[src/rtl/miner_pkg.sv]
// Shared constants and state encodings for the miner host front end.
package miner_pkg;

  localparam int FRAME_LEN    = 76;
  localparam int RESULT_BYTES = 5;

  localparam logic [7:0] C_SYNC_BYTE    = 8'hA5;
  localparam logic [7:0] C_ST_SOLVED    = 8'h01;
  localparam logic [7:0] C_ST_EXHAUSTED = 8'h02;
  localparam logic [7:0] C_ST_BAD_CSUM  = 8'hEE;

  typedef enum logic [2:0] {
    SOLVER_WORKING    = 3'd0,
    SOLVER_TRANSITION = 3'd1,
    SOLVER_FOUND      = 3'd2,
    SOLVER_NONE       = 3'd3
  } solver_state_t;

  typedef enum logic [2:0] {
    D_IDLE   = 3'd0,
    D_RECV   = 3'd1,
    D_CHECK  = 3'd2,
    D_RUN    = 3'd3,
    D_REPORT = 3'd4,
    D_NACK   = 3'd5
  } disp_state_t;

endpackage

[src/rtl/byte_serializer.sv]
// Parallel-in, valid/ready byte-out shifter; sends i_len bytes MSB first.
module byte_serializer #(
  parameter int NBYTES = 5
) (
  input  logic                  clk,
  input  logic                  rst_n,
  input  logic                  i_load,
  input  logic [8*NBYTES-1:0]   i_data,
  input  logic [2:0]            i_len,
  output logic [7:0]            o_data,
  output logic                  o_valid,
  input  logic                  i_ready,
  output logic                  o_last
);

  localparam int W = 8 * NBYTES;

  logic [W-1:0] r_buf;
  logic [7:0]   r_data;
  logic         r_valid;
  logic [2:0]   r_left;

  // r_left counts bytes still queued behind the one on o_data.
  always_ff @(posedge clk or negedge rst_n) begin
    if (!rst_n) begin
      r_buf   <= '0;
      r_data  <= '0;
      r_valid <= 1'b0;
      r_left  <= '0;
    end else if (i_load) begin
      r_valid <= 1'b1;
      r_data  <= i_data[W-1 -: 8];
      r_buf   <= {i_data[W-9:0], 8'h00};
      r_left  <= i_len - 3'd1;
    end else if (r_valid && i_ready) begin
      if (r_left == 3'd0) begin
        r_valid <= 1'b0;
      end else begin
        r_data <= r_buf[W-1 -: 8];
        r_buf  <= {r_buf[W-9:0], 8'h00};
        r_left <= r_left - 3'd1;
      end
    end
  end

  assign o_data  = r_data;
  assign o_valid = r_valid;
  assign o_last  = r_valid && i_ready && (r_left == 3'd0);

endmodule

[src/rtl/work_dispatcher.sv]
// Receives a work frame from the host, runs block_solver on it and reports the result.
module work_dispatcher
  import miner_pkg::*;
#(
  parameter logic [7:0] SYNC_BYTE    = C_SYNC_BYTE,
  parameter logic [7:0] ST_SOLVED    = C_ST_SOLVED,
  parameter logic [7:0] ST_EXHAUSTED = C_ST_EXHAUSTED,
  parameter logic [7:0] ST_BAD_CSUM  = C_ST_BAD_CSUM
) (
  input  logic         clk,
  input  logic         rst_n,
  input  logic [7:0]   in_data,
  input  logic         in_valid,
  output logic         in_ready,
  output logic [7:0]   out_data,
  output logic         out_valid,
  input  logic         out_ready,
  output logic [255:0] midstate,
  output logic [95:0]  header_leftovers,
  output logic [255:0] target,
  output logic         solver_rst_n,
  input  logic [2:0]   solver_state,
  input  logic [31:0]  solver_nonce,
  output logic         busy
);

  disp_state_t r_state, w_state_nxt;
  logic [607:0] r_sr;
  logic [6:0]   r_count;
  logic [7:0]   r_csum;
  logic [7:0]   r_csum_rx;
  logic         r_solver_rst_n;
  logic         r_busy;

  logic         w_in_ready;
  logic         w_hs;
  logic         w_sync;
  logic         w_clr;
  logic         w_shift;
  logic         w_cap;
  logic         w_load;
  logic [39:0]  w_load_data;
  logic [2:0]   w_load_len;
  logic         w_rst_nxt;
  logic         w_busy_nxt;
  logic         w_ser_last;

  // A finished solver result blocks the input so a coincident abort byte stays pending.
  always_comb begin
    w_in_ready = 1'b0;
    case (r_state)
      D_IDLE, D_RECV: w_in_ready = 1'b1;
      D_RUN:          w_in_ready = (solver_state < 3'd2);
      default:        w_in_ready = 1'b0;
    endcase
  end

  assign w_hs   = in_valid && w_in_ready;
  assign w_sync = w_hs && (in_data == SYNC_BYTE);

  always_comb begin
    w_state_nxt = r_state;
    w_clr       = 1'b0;
    w_shift     = 1'b0;
    w_cap       = 1'b0;
    w_load      = 1'b0;
    w_load_data = '0;
    w_load_len  = 3'd0;
    w_rst_nxt   = r_solver_rst_n;
    w_busy_nxt  = r_busy;
    case (r_state)
      D_IDLE: begin
        w_rst_nxt = 1'b0;
        if (w_sync) begin
          w_clr       = 1'b1;
          w_state_nxt = D_RECV;
        end
      end
      D_RECV: begin
        if (w_hs) begin
          if (r_count == 7'(FRAME_LEN)) begin
            w_cap       = 1'b1;
            w_state_nxt = D_CHECK;
          end else begin
            w_shift = 1'b1;
          end
        end
      end
      D_CHECK: begin
        if (r_csum == r_csum_rx) begin
          w_rst_nxt   = 1'b1;
          w_busy_nxt  = 1'b1;
          w_state_nxt = D_RUN;
        end else begin
          w_load      = 1'b1;
          w_load_data = {ST_BAD_CSUM, 32'h0};
          w_load_len  = 3'd1;
          w_state_nxt = D_NACK;
        end
      end
      D_RUN: begin
        if (solver_state == SOLVER_FOUND || solver_state == SOLVER_NONE) begin
          w_load      = 1'b1;
          w_load_data = {(solver_state == SOLVER_FOUND) ? ST_SOLVED : ST_EXHAUSTED,
                         solver_nonce};
          w_load_len  = 3'(RESULT_BYTES);
          w_rst_nxt   = 1'b0;
          w_busy_nxt  = 1'b0;
          w_state_nxt = D_REPORT;
        end else if (w_sync) begin
          w_clr       = 1'b1;
          w_rst_nxt   = 1'b0;
          w_busy_nxt  = 1'b0;
          w_state_nxt = D_RECV;
        end
      end
      D_REPORT, D_NACK: begin
        w_rst_nxt  = 1'b0;
        w_busy_nxt = 1'b0;
        if (w_ser_last) begin
          w_state_nxt = D_IDLE;
        end
      end
      default: begin
        w_rst_nxt   = 1'b0;
        w_busy_nxt  = 1'b0;
        w_state_nxt = D_IDLE;
      end
    endcase
  end

  always_ff @(posedge clk or negedge rst_n) begin
    if (!rst_n) begin
      r_state        <= D_IDLE;
      r_sr           <= '0;
      r_count        <= '0;
      r_csum         <= '0;
      r_csum_rx      <= '0;
      r_solver_rst_n <= 1'b0;
      r_busy         <= 1'b0;
    end else begin
      r_state        <= w_state_nxt;
      r_solver_rst_n <= w_rst_nxt;
      r_busy         <= w_busy_nxt;
      if (w_clr) begin
        r_count <= '0;
        r_csum  <= '0;
      end else if (w_shift) begin
        r_sr    <= {r_sr[599:0], in_data};
        r_csum  <= r_csum ^ in_data;
        r_count <= r_count + 7'd1;
      end
      if (w_cap) begin
        r_csum_rx <= in_data;
      end
    end
  end

  byte_serializer #(.NBYTES(RESULT_BYTES)) u_ser (
    .clk     (clk),
    .rst_n   (rst_n),
    .i_load  (w_load),
    .i_data  (w_load_data),
    .i_len   (w_load_len),
    .o_data  (out_data),
    .o_valid (out_valid),
    .i_ready (out_ready),
    .o_last  (w_ser_last)
  );

  assign in_ready         = w_in_ready;
  assign midstate         = r_sr[607:352];
  assign header_leftovers = r_sr[351:256];
  assign target           = r_sr[255:0];
  assign solver_rst_n     = r_solver_rst_n;
  assign busy             = r_busy;

endmodule

[config.mk]
export PLATFORM = asap7
export DESIGN_NAME = work_dispatcher
export DESIGN_NICKNAME = d
export VERILOG_FILES = /design/src/rtl/miner_pkg.sv /design/src/rtl/byte_serializer.sv /design/src/rtl/work_dispatcher.sv
export SDC_FILE = /design/constraint.sdc
export NUM_CORES = 1
export LEC_CHECK = 0
export ABC_AREA = 1
export BUFFER_PORTS_ARGS = -buffer_cell BUFx2_ASAP7_75t_R
export CAP_MARGIN = 5
export CORE_ASPECT_RATIO = 2
export CORE_MARGIN = 0.75
export CORE_UTILIZATION = 55
export CORNER = TC
export CTS_BUF_LIST = BUFx4_ASAP7_75t_R
export CTS_CLUSTER_DIAMETER = 8
export CTS_CLUSTER_SIZE = 25
export DETAILED_ROUTE_END_ITERATION = 10
export PLACE_DENSITY = 0.8
export SLEW_MARGIN = 25
export SYNTH_ARGS = -nofsm -noshare
export SYNTH_HDL_FRONTEND = slang
export SYNTH_SLANG_ARGS = --single-unit
[constraint.sdc]
# times in ps, capacitances in fF
create_clock -name clk -period 530 [get_ports clk]
set_input_delay 106 -clock clk [delete_from_list [all_inputs] [get_ports clk]]
set_output_delay 106 -clock clk [all_outputs]
set_load 0.5 [all_outputs]
==> reports/results.ini, run 1 <==
[global_routing]
gr-usage-all-layers = 0.127
grt_max_degree = 198
global_route.overflow_total = 0
via_count_of_the_first_global_routing_pass = 26300
first_pass_grt_wire_length_um = 14400

[floorplanning]
die-area_um2 = 886
die-width_um = 21.4
initial_core_util = 0.553
num_io_pins = 667
core_area_um2 = 789
die_height_um = 41.3
fp-row-count = 147

[layout]
flip_flop_and_latch_area_um2 = 258
final_cells = 4573
mostFrequentLayoutCells = DFFASRHQNx1_ASAP7_75t_R, TIEHIx1_ASAP7_75t_R, BUFx2_ASAP7_75t_R
final_net_count = 4320
filler_cells_inserted = 4115
post_route_cells_drive_above_1_share = 0.188
diodes = 0
area_growth_syn_to_layout_pct = 20.4
multiInputGateArea_um2 = 138

[timing]
maxSlewViolCount = 0
fin_crit_ps = 476
setup-tns-final_ps = 0
worst_pin_slew_ps = 308
clock.fmax_ghz = 2.10
fin_worst_skew_ps = 12.2
rsz_0062_raised_after_global_routing = false
finalSetupViolCount = 0
finalHoldWorstSlack_ps = 11.6
max_slew_margin_vs_limit = 0.0362
hold_violation_total_from_the_final_report = 0
layout_worst_path_cycle_share = 0.899

[drt]
initialDrtViolationCount = 1001
drt.antenna.violating_nets = 0
viasPerCell = 6.44
drtPass1Iterations = 4
routed_wl_um = 9570
routed_wire_length_per_instance_um = 2.09
dr_total_vias = 29400
remaining_drc_errors = 0

[logic_synthesis]
yosysTopAreaCell = DFFASRHQNx1_ASAP7_75t_R
flip_flop_and_latch_count_after_synthesis = 680
synth_compound_area_frac = 0.147
synth.cell_area_um2 = 437
synth.distinct_cells = 28
synth_comb_area_leader = simple AND/OR/NAND/NOR gates
post_synth_and_or_nand_nor_area_fraction = 0.157
yosysSeqAreaShare = 0.590
synth_top_area_share = 0.590
yosys.area_share.adder = 0
yosys-top-cells-area = DFFASRHQNx1_ASAP7_75t_R, NOR2x1_ASAP7_75t_R, AO21x1_ASAP7_75t_R
synthesis.area_per_instance_um2 = 0.146
syn-instance-count = 2997
yosys_warnings = 1
synth_xor_area_frac = 0.0118

[setup_path]
rrSetupSlack_ps = 71
r2r_start = r_state[1]
critical_path.startpoint_type = register
timing.critical_path.to_type = primary output
worst_r2r_endpoint = r_sr[430]
reg2regPathDepth = 9
path_class = register to primary output
critical_path_required_ps = 424
data_arrival_time_at_the_worst_slack_endpoint_ps = 370
worstPathMaxFanout = 27

[job]
cap_violations = 0

[power]
power.total_mw = 2.93
p_per_area_nw_per_um2 = 5580
power.leakage_nw = 375
vdd.ir_drop.worst_uv = 3320

[min_path]
min_path_cells = 3
min_from = solver_nonce[1]
min_path_type = primary input to register
hold_path_end = u_ser.r_buf[9]

[cts]
post_cts_resize_count = 0
tritoncts = built
cts-root-to-sink-buffers = 3
clk_pin_slew_ps = 46
post-cts-setup-buffer-count = 0
htree_levels = 2
cts.sinks = 680
number_of_buffers_created_by_cts = 34
clock_tree.root_cell = BUFx4_ASAP7_75t_R
clk-insertion-delay-late_ps = 110

[placed_design]
post-place-cells = 4511
place_hpwl_um = 7230
numPortBuffers = 666
gp_congestion = 0.588

[status]
status = completed

## power breakdown
part	internal (mW)	leakage [nW]	switching, mW
clock	0.137	5.30	0.449
combinational	0.390	271	0.683
sequential	1.14	98.9	0.132
total	1.67	375	1.26
## kinds of logic (layout without fill, tap and decap cells)
logic type                count (synthesis)  after routing
xor gates and xnor gates                 32             32
and+or+nand+nor                         770            770
other                                     1            680
DFF                                     680            680
AOI/OAI and AO/OA                       704            704
buffers and inverters                   810           1413
## worst max-delay path, cell delays in order, from the launching register on
cell and delay, ps:
DFFASRHQNx1_ASAP7_75t_R 87, INVx2_ASAP7_75t_R 19, AND3x1_ASAP7_75t_R 35, BUFx3_ASAP7_75t_R 46, AOI21x1_ASAP7_75t_R 31, INVx1_ASAP7_75t_R 15
BUFx2_ASAP7_75t_R 20
## what timing repair did
action / in CTS / in global routing
endpoints found under the hold margin: 30 / 4
hold buffers: 6 / 4
setup endpoints to repair: 0 / 0
## layout make-up
type | count | area share
Inverter | 658 | 0.0549
Clock buffer | 37 | 0.00719
Tie cell | 680 | 0.0566
Tap cell | 294 | 0.0163
Timing Repair Buffer | 713 | 0.110
Sequential cell | 680 | 0.491
Clock inverter | 5 | 0.00191
Multi-Input combinational cell | 1506 | 0.263
## metal layers
metal  GRT usage  up-vias  routed length (um)
M7             0        -                   0
M6             0        0                   0
M5        0.0259        0                 296
M4        0.0643      286                1580
M3         0.258     2027                4710
M2         0.282    16300                2980
M1             -    10800                   -
## worst max-delay path by stage
stage,slack [ps],end,depth (start not counted),start
after floorplan,215,u_ser.r_buf[23],9,solver_state[1]
after global placement,128,r_sr[102],7,in_valid
after detailed placement,129,r_sr[141],6,in_valid
after CTS,50,in_ready,6,r_state[0]
after global routing,31,in_ready,6,r_state[0]
final,54,in_ready,6,r_state[0]
## cell usage after synthesis
cell type and n:
OAI21x1_ASAP7_75t_R 36, AO21x1_ASAP7_75t_R 614, INVx2_ASAP7_75t_R 2, INVx1_ASAP7_75t_R 655
OR4x1_ASAP7_75t_R 1, AND2x2_ASAP7_75t_R 8, TIEHIx1_ASAP7_75t_R 1, BUFx6f_ASAP7_75t_R 5
NAND2x2_ASAP7_75t_R 3, DFFASRHQNx1_ASAP7_75t_R 680, AND4x1_ASAP7_75t_R 1, AOI211x1_ASAP7_75t_R 1
OR2x2_ASAP7_75t_R 1, NAND3x1_ASAP7_75t_R 13, AOI21x1_ASAP7_75t_R 51, XNOR2x2_ASAP7_75t_R 17
OR3x1_ASAP7_75t_R 2, BUFx4f_ASAP7_75t_R 3, BUFx2_ASAP7_75t_R 129, NOR2x2_ASAP7_75t_R 1
BUFx3_ASAP7_75t_R 15, NAND2x1_ASAP7_75t_R 62, XOR2x2_ASAP7_75t_R 15, OA21x2_ASAP7_75t_R 2
INVx4_ASAP7_75t_R 1, NOR2x1_ASAP7_75t_R 640, AND3x1_ASAP7_75t_R 36, NOR3x1_ASAP7_75t_R 2
## through the flow
step                utilization  area [um2]  setup slack [ps]
floorplan                     -         466               215
global placement          0.654         516               128
detailed placement        0.654         516               129
CTS                       0.660         521              50.4
global route              0.666         526              30.6
finish                    0.666         526              53.7
## sequential cells by signal (all words and copies together), names as in the netlist
signal and cells:
r_state 3, u_ser.o_data 8, r_csum 8, r_sr 608
u_ser.r_left 3, busy 1, solver_rst_n 1, u_ser.o_valid 1
r_count 7, r_csum_rx 8, u_ser.r_buf 32
(Power assumes the default switching activity.)
==> inputs of run 2 (changes only) <==
- RECOVER_POWER: unset -> 25
==> run 2 against run 1 <==
  * Maximum frequency fell by 1.6%
  * Largest cell class unchanged
  * The flow now finishes with violations (slew limit)
  * Clock power barely moved
  * Utilization fell by 0.18 points
  * Critical path type is now register to register
  * Clock skew fell by 0.29 ps
  * Setup slack got worse by 7.9 ps
  * Global-route usage did not move
  * Sequential cell count did not move
  * Combinational power barely moved
==> reports/results.ini, run 2 (same netlist as run 1, synthesis figures left out) <==
[cts]
number_of_buffers_created_by_cts = 34  ; unchanged
clk-insertion-delay-late_ps = 110  ; about the same
cts-root-to-sink-buffers = 3  ; unchanged
clk_pin_slew_ps = 43  ; -3 ps
htree_levels = 2  ; unchanged
tritoncts = built
cts.sinks = 680  ; unchanged
post_cts_resize_count = 0  ; unchanged
clock_tree.root_cell = BUFx4_ASAP7_75t_R

[placed_design]
numPortBuffers = 666  ; unchanged
post_detailed_placement_cell_area_um2 = 516  ; unchanged
place_hpwl_um = 7230  ; unchanged
gp_congestion = 0.588  ; unchanged

[layout]
mostFrequentLayoutCells = BUFx2_ASAP7_75t_R, DFFASRHQNx1_ASAP7_75t_R, TIEHIx1_ASAP7_75t_R
area_growth_syn_to_layout_pct = 20.0
layout.cells.most_common = BUFx2_ASAP7_75t_R
multiInputGateArea_um2 = 138  ; unchanged
largest_reg_flops = 608  ; unchanged
flip_flop_and_latch_area_um2 = 258  ; unchanged
diodes = 0  ; unchanged
final_net_count = 4320  ; unchanged
filler_cells_inserted = 4123  ; +0.19%
top_regs = r_sr: 608 flops, u_ser.r_buf: 32 flops
stdcell_area_um2 = 524  ; -0.28%
registers.top_by_ff_count = r_sr
post_route_cells_drive_above_1_share = 0.188  ; unchanged

[global_routing]
grt_max_degree = 198  ; unchanged
gr-usage-all-layers = 0.127  ; unchanged
first_pass_grt_wire_length_um = 14400  ; unchanged
via_count_of_the_first_global_routing_pass = 26300  ; unchanged
global_route.overflow_total = 0  ; unchanged

[floorplanning]
die_height_um = 41.3  ; unchanged
die-area_um2 = 886  ; unchanged
num_io_pins = 667  ; unchanged
core_area_um2 = 789  ; unchanged
initial_core_util = 0.553  ; unchanged
die-width_um = 21.4  ; unchanged
fp-row-count = 147  ; unchanged

[timing]
maxSlewViolCount = 260  ; +260
rsz_0062_raised_after_global_routing = false
fin_crit_ps = 484  ; +7.92 ps
hold_violation_total_from_the_final_report = 0  ; unchanged
finalSetupViolCount = 0  ; unchanged
layout_worst_path_cycle_share = 0.914  ; +0.0149
max_slew_margin_vs_limit = -0.254  ; -0.290
setup-tns-final_ps = 0  ; unchanged
fin_worst_skew_ps = 11.9  ; -0.288 ps
clock.fmax_ghz = 2.07  ; -1.6%
worst_pin_slew_ps = 401  ; +92.9 ps

[setup_path]
worstPathMaxFanout = 73  ; +170%
critical_path.startpoint_type = register
data_arrival_time_at_the_worst_slack_endpoint_ps = 578  ; +207 ps
timing.critical_path.to_type = register
critical_path_required_ps = 623  ; +199 ps
path_class = register to register

[drt]
detailroute.wirelength.m4_um = 1590  ; +0.38%
drt.antenna.violating_nets = 0  ; unchanged
viasPerCell = 6.45  ; +0.26%
wl_m3_um = 4730  ; +0.32%
drtPass1Iterations = 4  ; unchanged
m2Wirelength_um = 2960  ; -0.64%
routed_wl_um = 9570  ; about the same
remaining_drc_errors = 0  ; unchanged
dr_total_vias = 29500  ; +0.26%
routed_wire_length_per_instance_um = 2.09  ; about the same
initialDrtViolationCount = 979  ; -2.2%

[status]
violations_in_the_final_reports = slew limit
status = finished, violations left

[power]
vdd.ir_drop.worst_uv = 3320  ; about the same
p_per_area_nw_per_um2 = 5590  ; +0.17%
power.leakage_nw = 372  ; -0.71%

[min_path]
min_path_type = primary input to register

[job]
cap_violations = 0  ; unchanged

[run 2: changes by cell type in the layout (fill, tap and decap cells not counted)]
cell                before  now
BUFx6f_ASAP7_75t_R      11    5
BUFx10_ASAP7_75t_R       5    4
BUFx8_ASAP7_75t_R        1    0
BUFx3_ASAP7_75t_R       10    6
BUFx2_ASAP7_75t_R      675  689
BUFx24_ASAP7_75t_R      11    9
[run 2: stage by stage]
step / power (mW) / setup slack (ps) / hold WS, ps / util / cells
final: 2.93 / 45.8 / 12.2 / 0.664 / 4573
after global routing: 3.04 / 30.6 / 0.626 / 0.664 / 4573
after CTS: 2.89 / 50.4 / 0.277 / 0.660 / 4559
after detailed placement: 2.33 / 129 / 58.1 / 0.654 / 4511
after global placement: 2.32 / 128 / 57.9 / 0.654 / 4511
after floorplan: 2.15 / 215 / 54.8 / - / 3676
[run 2: critical path, stage by stage, from the launching register on]
cell and delay, ps:
DFFASRHQNx1_ASAP7_75t_R 81, AND2x2_ASAP7_75t_R 34, AND3x1_ASAP7_75t_R 37, NAND2x2_ASAP7_75t_R 13, BUFx6f_ASAP7_75t_R 33, BUFx10_ASAP7_75t_R 43
BUFx24_ASAP7_75t_R 34, BUFx24_ASAP7_75t_R 67, NOR2x1_ASAP7_75t_R 22, AO21x1_ASAP7_75t_R 20
[run 2: final cells by class]
cell class,count,area share
multi-input combinational,1506,0.264
inverter,658,0.0551
sequential,680,0.492
clock inverter,5,0.00192
timing repair buffer,713,0.107
clock buffer,37,0.00721
tap,294,0.0164
tie,680,0.0568
[run 2: worst paths after layout]
check	startpoint	slack (ps)	cells after the start	to
max	r_state[1]	46	9	r_sr[430]
min	solver_nonce[1]	12	3	u_ser.r_buf[9]
max reg2reg	r_state[1]	46	9	r_sr[430]
min reg2reg	u_ser.r_buf[24]	56	1	u_ser.r_buf[24]
max in group asynchronous	rst_n	78	6	r_sr[592]
min in group asynchronous	rst_n	25	3	r_sr[480]
[run 2: what timing repair did]
item | in CTS | in global routing
setup buffers | 0 | 0
hold buffers | 6 | 4
endpoints found under the hold margin | 30 | 4
[run 2: power by group]
group / switching (mW) / internal [mW]
Clock: 0.449 / 0.137
Combinational: 0.683 / 0.387
Sequential: 0.132 / 1.14
[run 2: routing by layer]
layer,GRT usage,vias up,share of wire
M7,0,-,0
M3,0.258,2100,0.49
M1,-,10800,-
M5,0.0259,4,0.031
M6,0,0,0
M4,0.0643,283,0.17
M2,0.282,16300,0.31
==> inputs of run 3 (changes only) <==
- CORE_ASPECT_RATIO: 2 -> 0.9
- SYNTH_HIERARCHICAL: unset -> 1
- SYNTH_MINIMUM_KEEP_SIZE: unset -> 0
==> run 3 against run 2 <==
  * The run still ends with slew limit unresolved
  * First-iteration DRC count rose by 9.9%
  * Register-to-register slack better by 28 ps
  * Setup slack improved by 28 ps
  * Total power grew 120%
  * Critical path depth did not move
  * Worst hold slack improved by 0.87 ps
  * Synthesized cell count is 1.2% higher
  * Combinational power grew to 2.6 times the previous value
  * Routed wire length down 1.1%
  * Cell area up 0.52%
  * Critical path type unchanged
==> reports/results.ini, run 3 <==
[timing]
maxSlewViolCount = 226  ; -13%
setup-tns-final_ps = 0  ; unchanged
finalSetupViolCount = 0  ; unchanged
max_slew_margin_vs_limit = -0.178  ; +0.0759
fin_worst_skew_ps = 12.0  ; +0.0528 ps
rsz_0062_raised_after_global_routing = false
clock.fmax_ghz = 2.19  ; +6.2%
final.setup.worst_slack_ps = 74.1  ; +28.3 ps
fin_crit_ps = 456  ; -28.3 ps
finalHoldWorstSlack_ps = 13.1  ; +0.874 ps
layout_worst_path_cycle_share = 0.860  ; -0.0535
hold_violation_total_from_the_final_report = 0  ; unchanged
worst_pin_slew_ps = 377  ; -24.3 ps

[logic_synthesis]
synth-async-reset-ratio = 1.00  ; unchanged
synth_top_flop_cell = DFFASRHQNx1_ASAP7_75t_R
flip_flop_and_latch_count_after_synthesis = 680  ; unchanged
yosys.cell_count.top_type = NOR2x1_ASAP7_75t_R
syn-instance-count = 3033  ; +1.2%
synth_top_area_share = 0.579  ; -0.0117
synthesis.area_per_instance_um2 = 0.147  ; +0.80%
synth.cell_area_um2 = 445  ; +2.0%
synth.distinct_cells = 30  ; +7.1%
synthTopCellsByCount = NOR2x1_ASAP7_75t_R, DFFASRHQNx1_ASAP7_75t_R, INVx1_ASAP7_75t_R, AO21x1_ASAP7_75t_R, AO21x2_ASAP7_75t_R
yosysSeqAreaShare = 0.579  ; -0.0117
yosysTopAreaCell = DFFASRHQNx1_ASAP7_75t_R
yosys-top-cells-area = DFFASRHQNx1_ASAP7_75t_R, NOR2x1_ASAP7_75t_R, AO21x1_ASAP7_75t_R
yosys_warnings = 33  ; +32

[layout]
post_route_cells_drive_above_1_share = 0.213  ; +0.0246
filler_cells_inserted = 4185  ; +1.5%
layout.cells.most_common = NOR2x1_ASAP7_75t_R
mostFrequentLayoutCells = NOR2x1_ASAP7_75t_R, BUFx2_ASAP7_75t_R, DFFASRHQNx1_ASAP7_75t_R, TIEHIx1_ASAP7_75t_R, INVx1_ASAP7_75t_R
largest_reg_flops = 608  ; unchanged
final_cells = 4583  ; +0.22%
area_growth_syn_to_layout_pct = 18.3
registers.top_by_ff_count = r_sr
finalCoreUtilization = 0.658  ; -0.00688
top_regs = r_sr: 608 flops, u_ser/r_buf: 32 flops
final_net_count = 4360  ; +0.93%
diodes = 0  ; unchanged

[floorplanning]
die-width_um = 31.5  ; +47%
die_height_um = 28.5  ; -31%
fp-row-count = 99  ; -33%
initial_core_util = 0.556  ; +0.00242
num_io_pins = 667  ; unchanged
die-area_um2 = 897  ; +1.3%
core_area_um2 = 801  ; +1.6%

[setup_path]
data_arrival_time_at_the_worst_slack_endpoint_ps = 563  ; -15 ps
critical_path_required_ps = 637  ; +14 ps
worstPathMaxFanout = 72  ; -1.4%
timing.critical_path.to_type = register
critical_path.startpoint_type = register
path_class = register to register

[cts]
clk-insertion-delay-late_ps = 113  ; +3 ps
post-cts-setup-buffer-count = 0  ; unchanged
cts.sinks = 680  ; unchanged
cts-root-to-sink-buffers = 3  ; unchanged
post_cts_resize_count = 0  ; unchanged
number_of_buffers_created_by_cts = 38  ; +12%
clock_tree.root_cell = BUFx4_ASAP7_75t_R
tritoncts = built
clk_pin_slew_ps = 44  ; +2 ps
ctsHoldBuffers = 1  ; -5
htree_levels = 2  ; unchanged

[global_routing]
via_count_of_the_first_global_routing_pass = 26700  ; +1.6%
grt_max_degree = 129  ; -35%
gr-usage-all-layers = 0.124  ; -0.00326
global_route.overflow_total = 0  ; unchanged
first_pass_grt_wire_length_um = 14400  ; -0.26%

[drt]
viasPerCell = 6.54  ; +1.3%
drtPass1Iterations = 6  ; +2
initialDrtViolationCount = 1076  ; +9.9%
routed_wire_length_per_instance_um = 2.07  ; -1.3%
dr_total_vias = 30000  ; +1.5%
wl_m3_um = 4530  ; -4.2%
remaining_drc_errors = 0  ; unchanged
drt.antenna.violating_nets = 0  ; unchanged
routed_wl_um = 9470  ; -1.1%
detailroute.wirelength.m4_um = 1440  ; -9.4%
m2Wirelength_um = 3040  ; +2.7%

[placed_design]
numPortBuffers = 666  ; unchanged
place_hpwl_um = 7140  ; -1.3%
post-place-ws_ps = 116  ; -12.5 ps
post-place-cells = 4514  ; +0.067%
gp_congestion = 0.599  ; +1.8%

[min_path]
min_path_type = primary input to register

[status]
status = finished, violations left
violations_in_the_final_reports = slew limit

[power]
power.leakage_nw = 316  ; -15%
vdd.ir_drop.worst_uv = 4810  ; +45%
p_per_area_nw_per_um2 = 12500  ; +120%

[job]
cap_violations = 0  ; unchanged

## run 3: logic make-up (layout without fill, tap and decap cells)
kind of cell | after synthesis | after routing | share of synthesized area
flops | 680 | 680 | 0.579
xor+xnor | 20 | 20 | 0.00724
compound gates | 724 | 724 | 0.147
simple gates | 803 | 803 | 0.161
buf+inv | 803 | 1426 | 0.105
other cells | 3 | 682 | 0.000295
## run 3: power breakdown
| group | switching [mW] | internal, mW |
|---|---|---|
| sequential | 0.565 | 2.54 |
| combinational | 1.27 | 1.51 |
| clock | 0.496 | 0.169 |
## run 3: path summary, 6_finish.rpt
kind | slack (ps) | cells after the start | to | startpoint
max | 74 | 9 | r_sr[415] | r_state[0]
min | 13 | 3 | r_csum_rx[3] | in_data[3]
max reg2reg | 74 | 9 | r_sr[415] | r_state[0]
min reg2reg | 59 | 1 | r_csum_rx[7] | r_csum_rx[7]
max in group asynchronous | 78 | 5 | r_sr[147] | rst_n
min in group asynchronous | 42 | 3 | r_sr[241] | rst_n
## run 3: critical path, stage by stage (launching register included)
cell                     delay, ps
DFFASRHQNx1_ASAP7_75t_R         85
INVx2_ASAP7_75t_R               20
AND3x1_ASAP7_75t_R              56
OAI21x1_ASAP7_75t_R             31
NOR2x2_ASAP7_75t_R              42
BUFx10_ASAP7_75t_R              36
BUFx24_ASAP7_75t_R              25
BUFx24_ASAP7_75t_R              53
NOR2x1_ASAP7_75t_R              19
AO21x1_ASAP7_75t_R              25
## run 3: cell type report
class / instances / area, um2 / share of cell area
Clock buffer: 41 / 4.18 / 0.00794
Inverter: 643 / 28.3 / 0.0536
Multi-Input combinational cell: 1547 / 141 / 0.267
Tie cell: 682 / 29.8 / 0.0566
Tap cell: 248 / 7.23 / 0.0137
Sequential cell: 680 / 258 / 0.489
Timing Repair Buffer: 721 / 55.7 / 0.106
Clock inverter: 21 / 3.27 / 0.00620
## run 3: routing by layer
| layer | global-route usage | part of all wire | up-vias |
|---|---|---|---|
| M1 | - | - | 10900 |
| M2 | 0.287 | 0.32 | 16300 |
| M3 | 0.246 | 0.48 | 2250 |
| M4 | 0.0510 | 0.15 | 458 |
| M5 | 0.0298 | 0.049 | 4 |
| M6 | 0 | 0 | 0 |
| M7 | 0 | 0 | - |
## run 3: stage by stage
stage / power, mW / instance area, um2
after floorplan: 4.77 / 475
after global placement: 5.90 / 519
after detailed placement: 5.94 / 519
after CTS: 6.58 / 526
after global routing: 6.81 / 527
final: 6.56 / 527
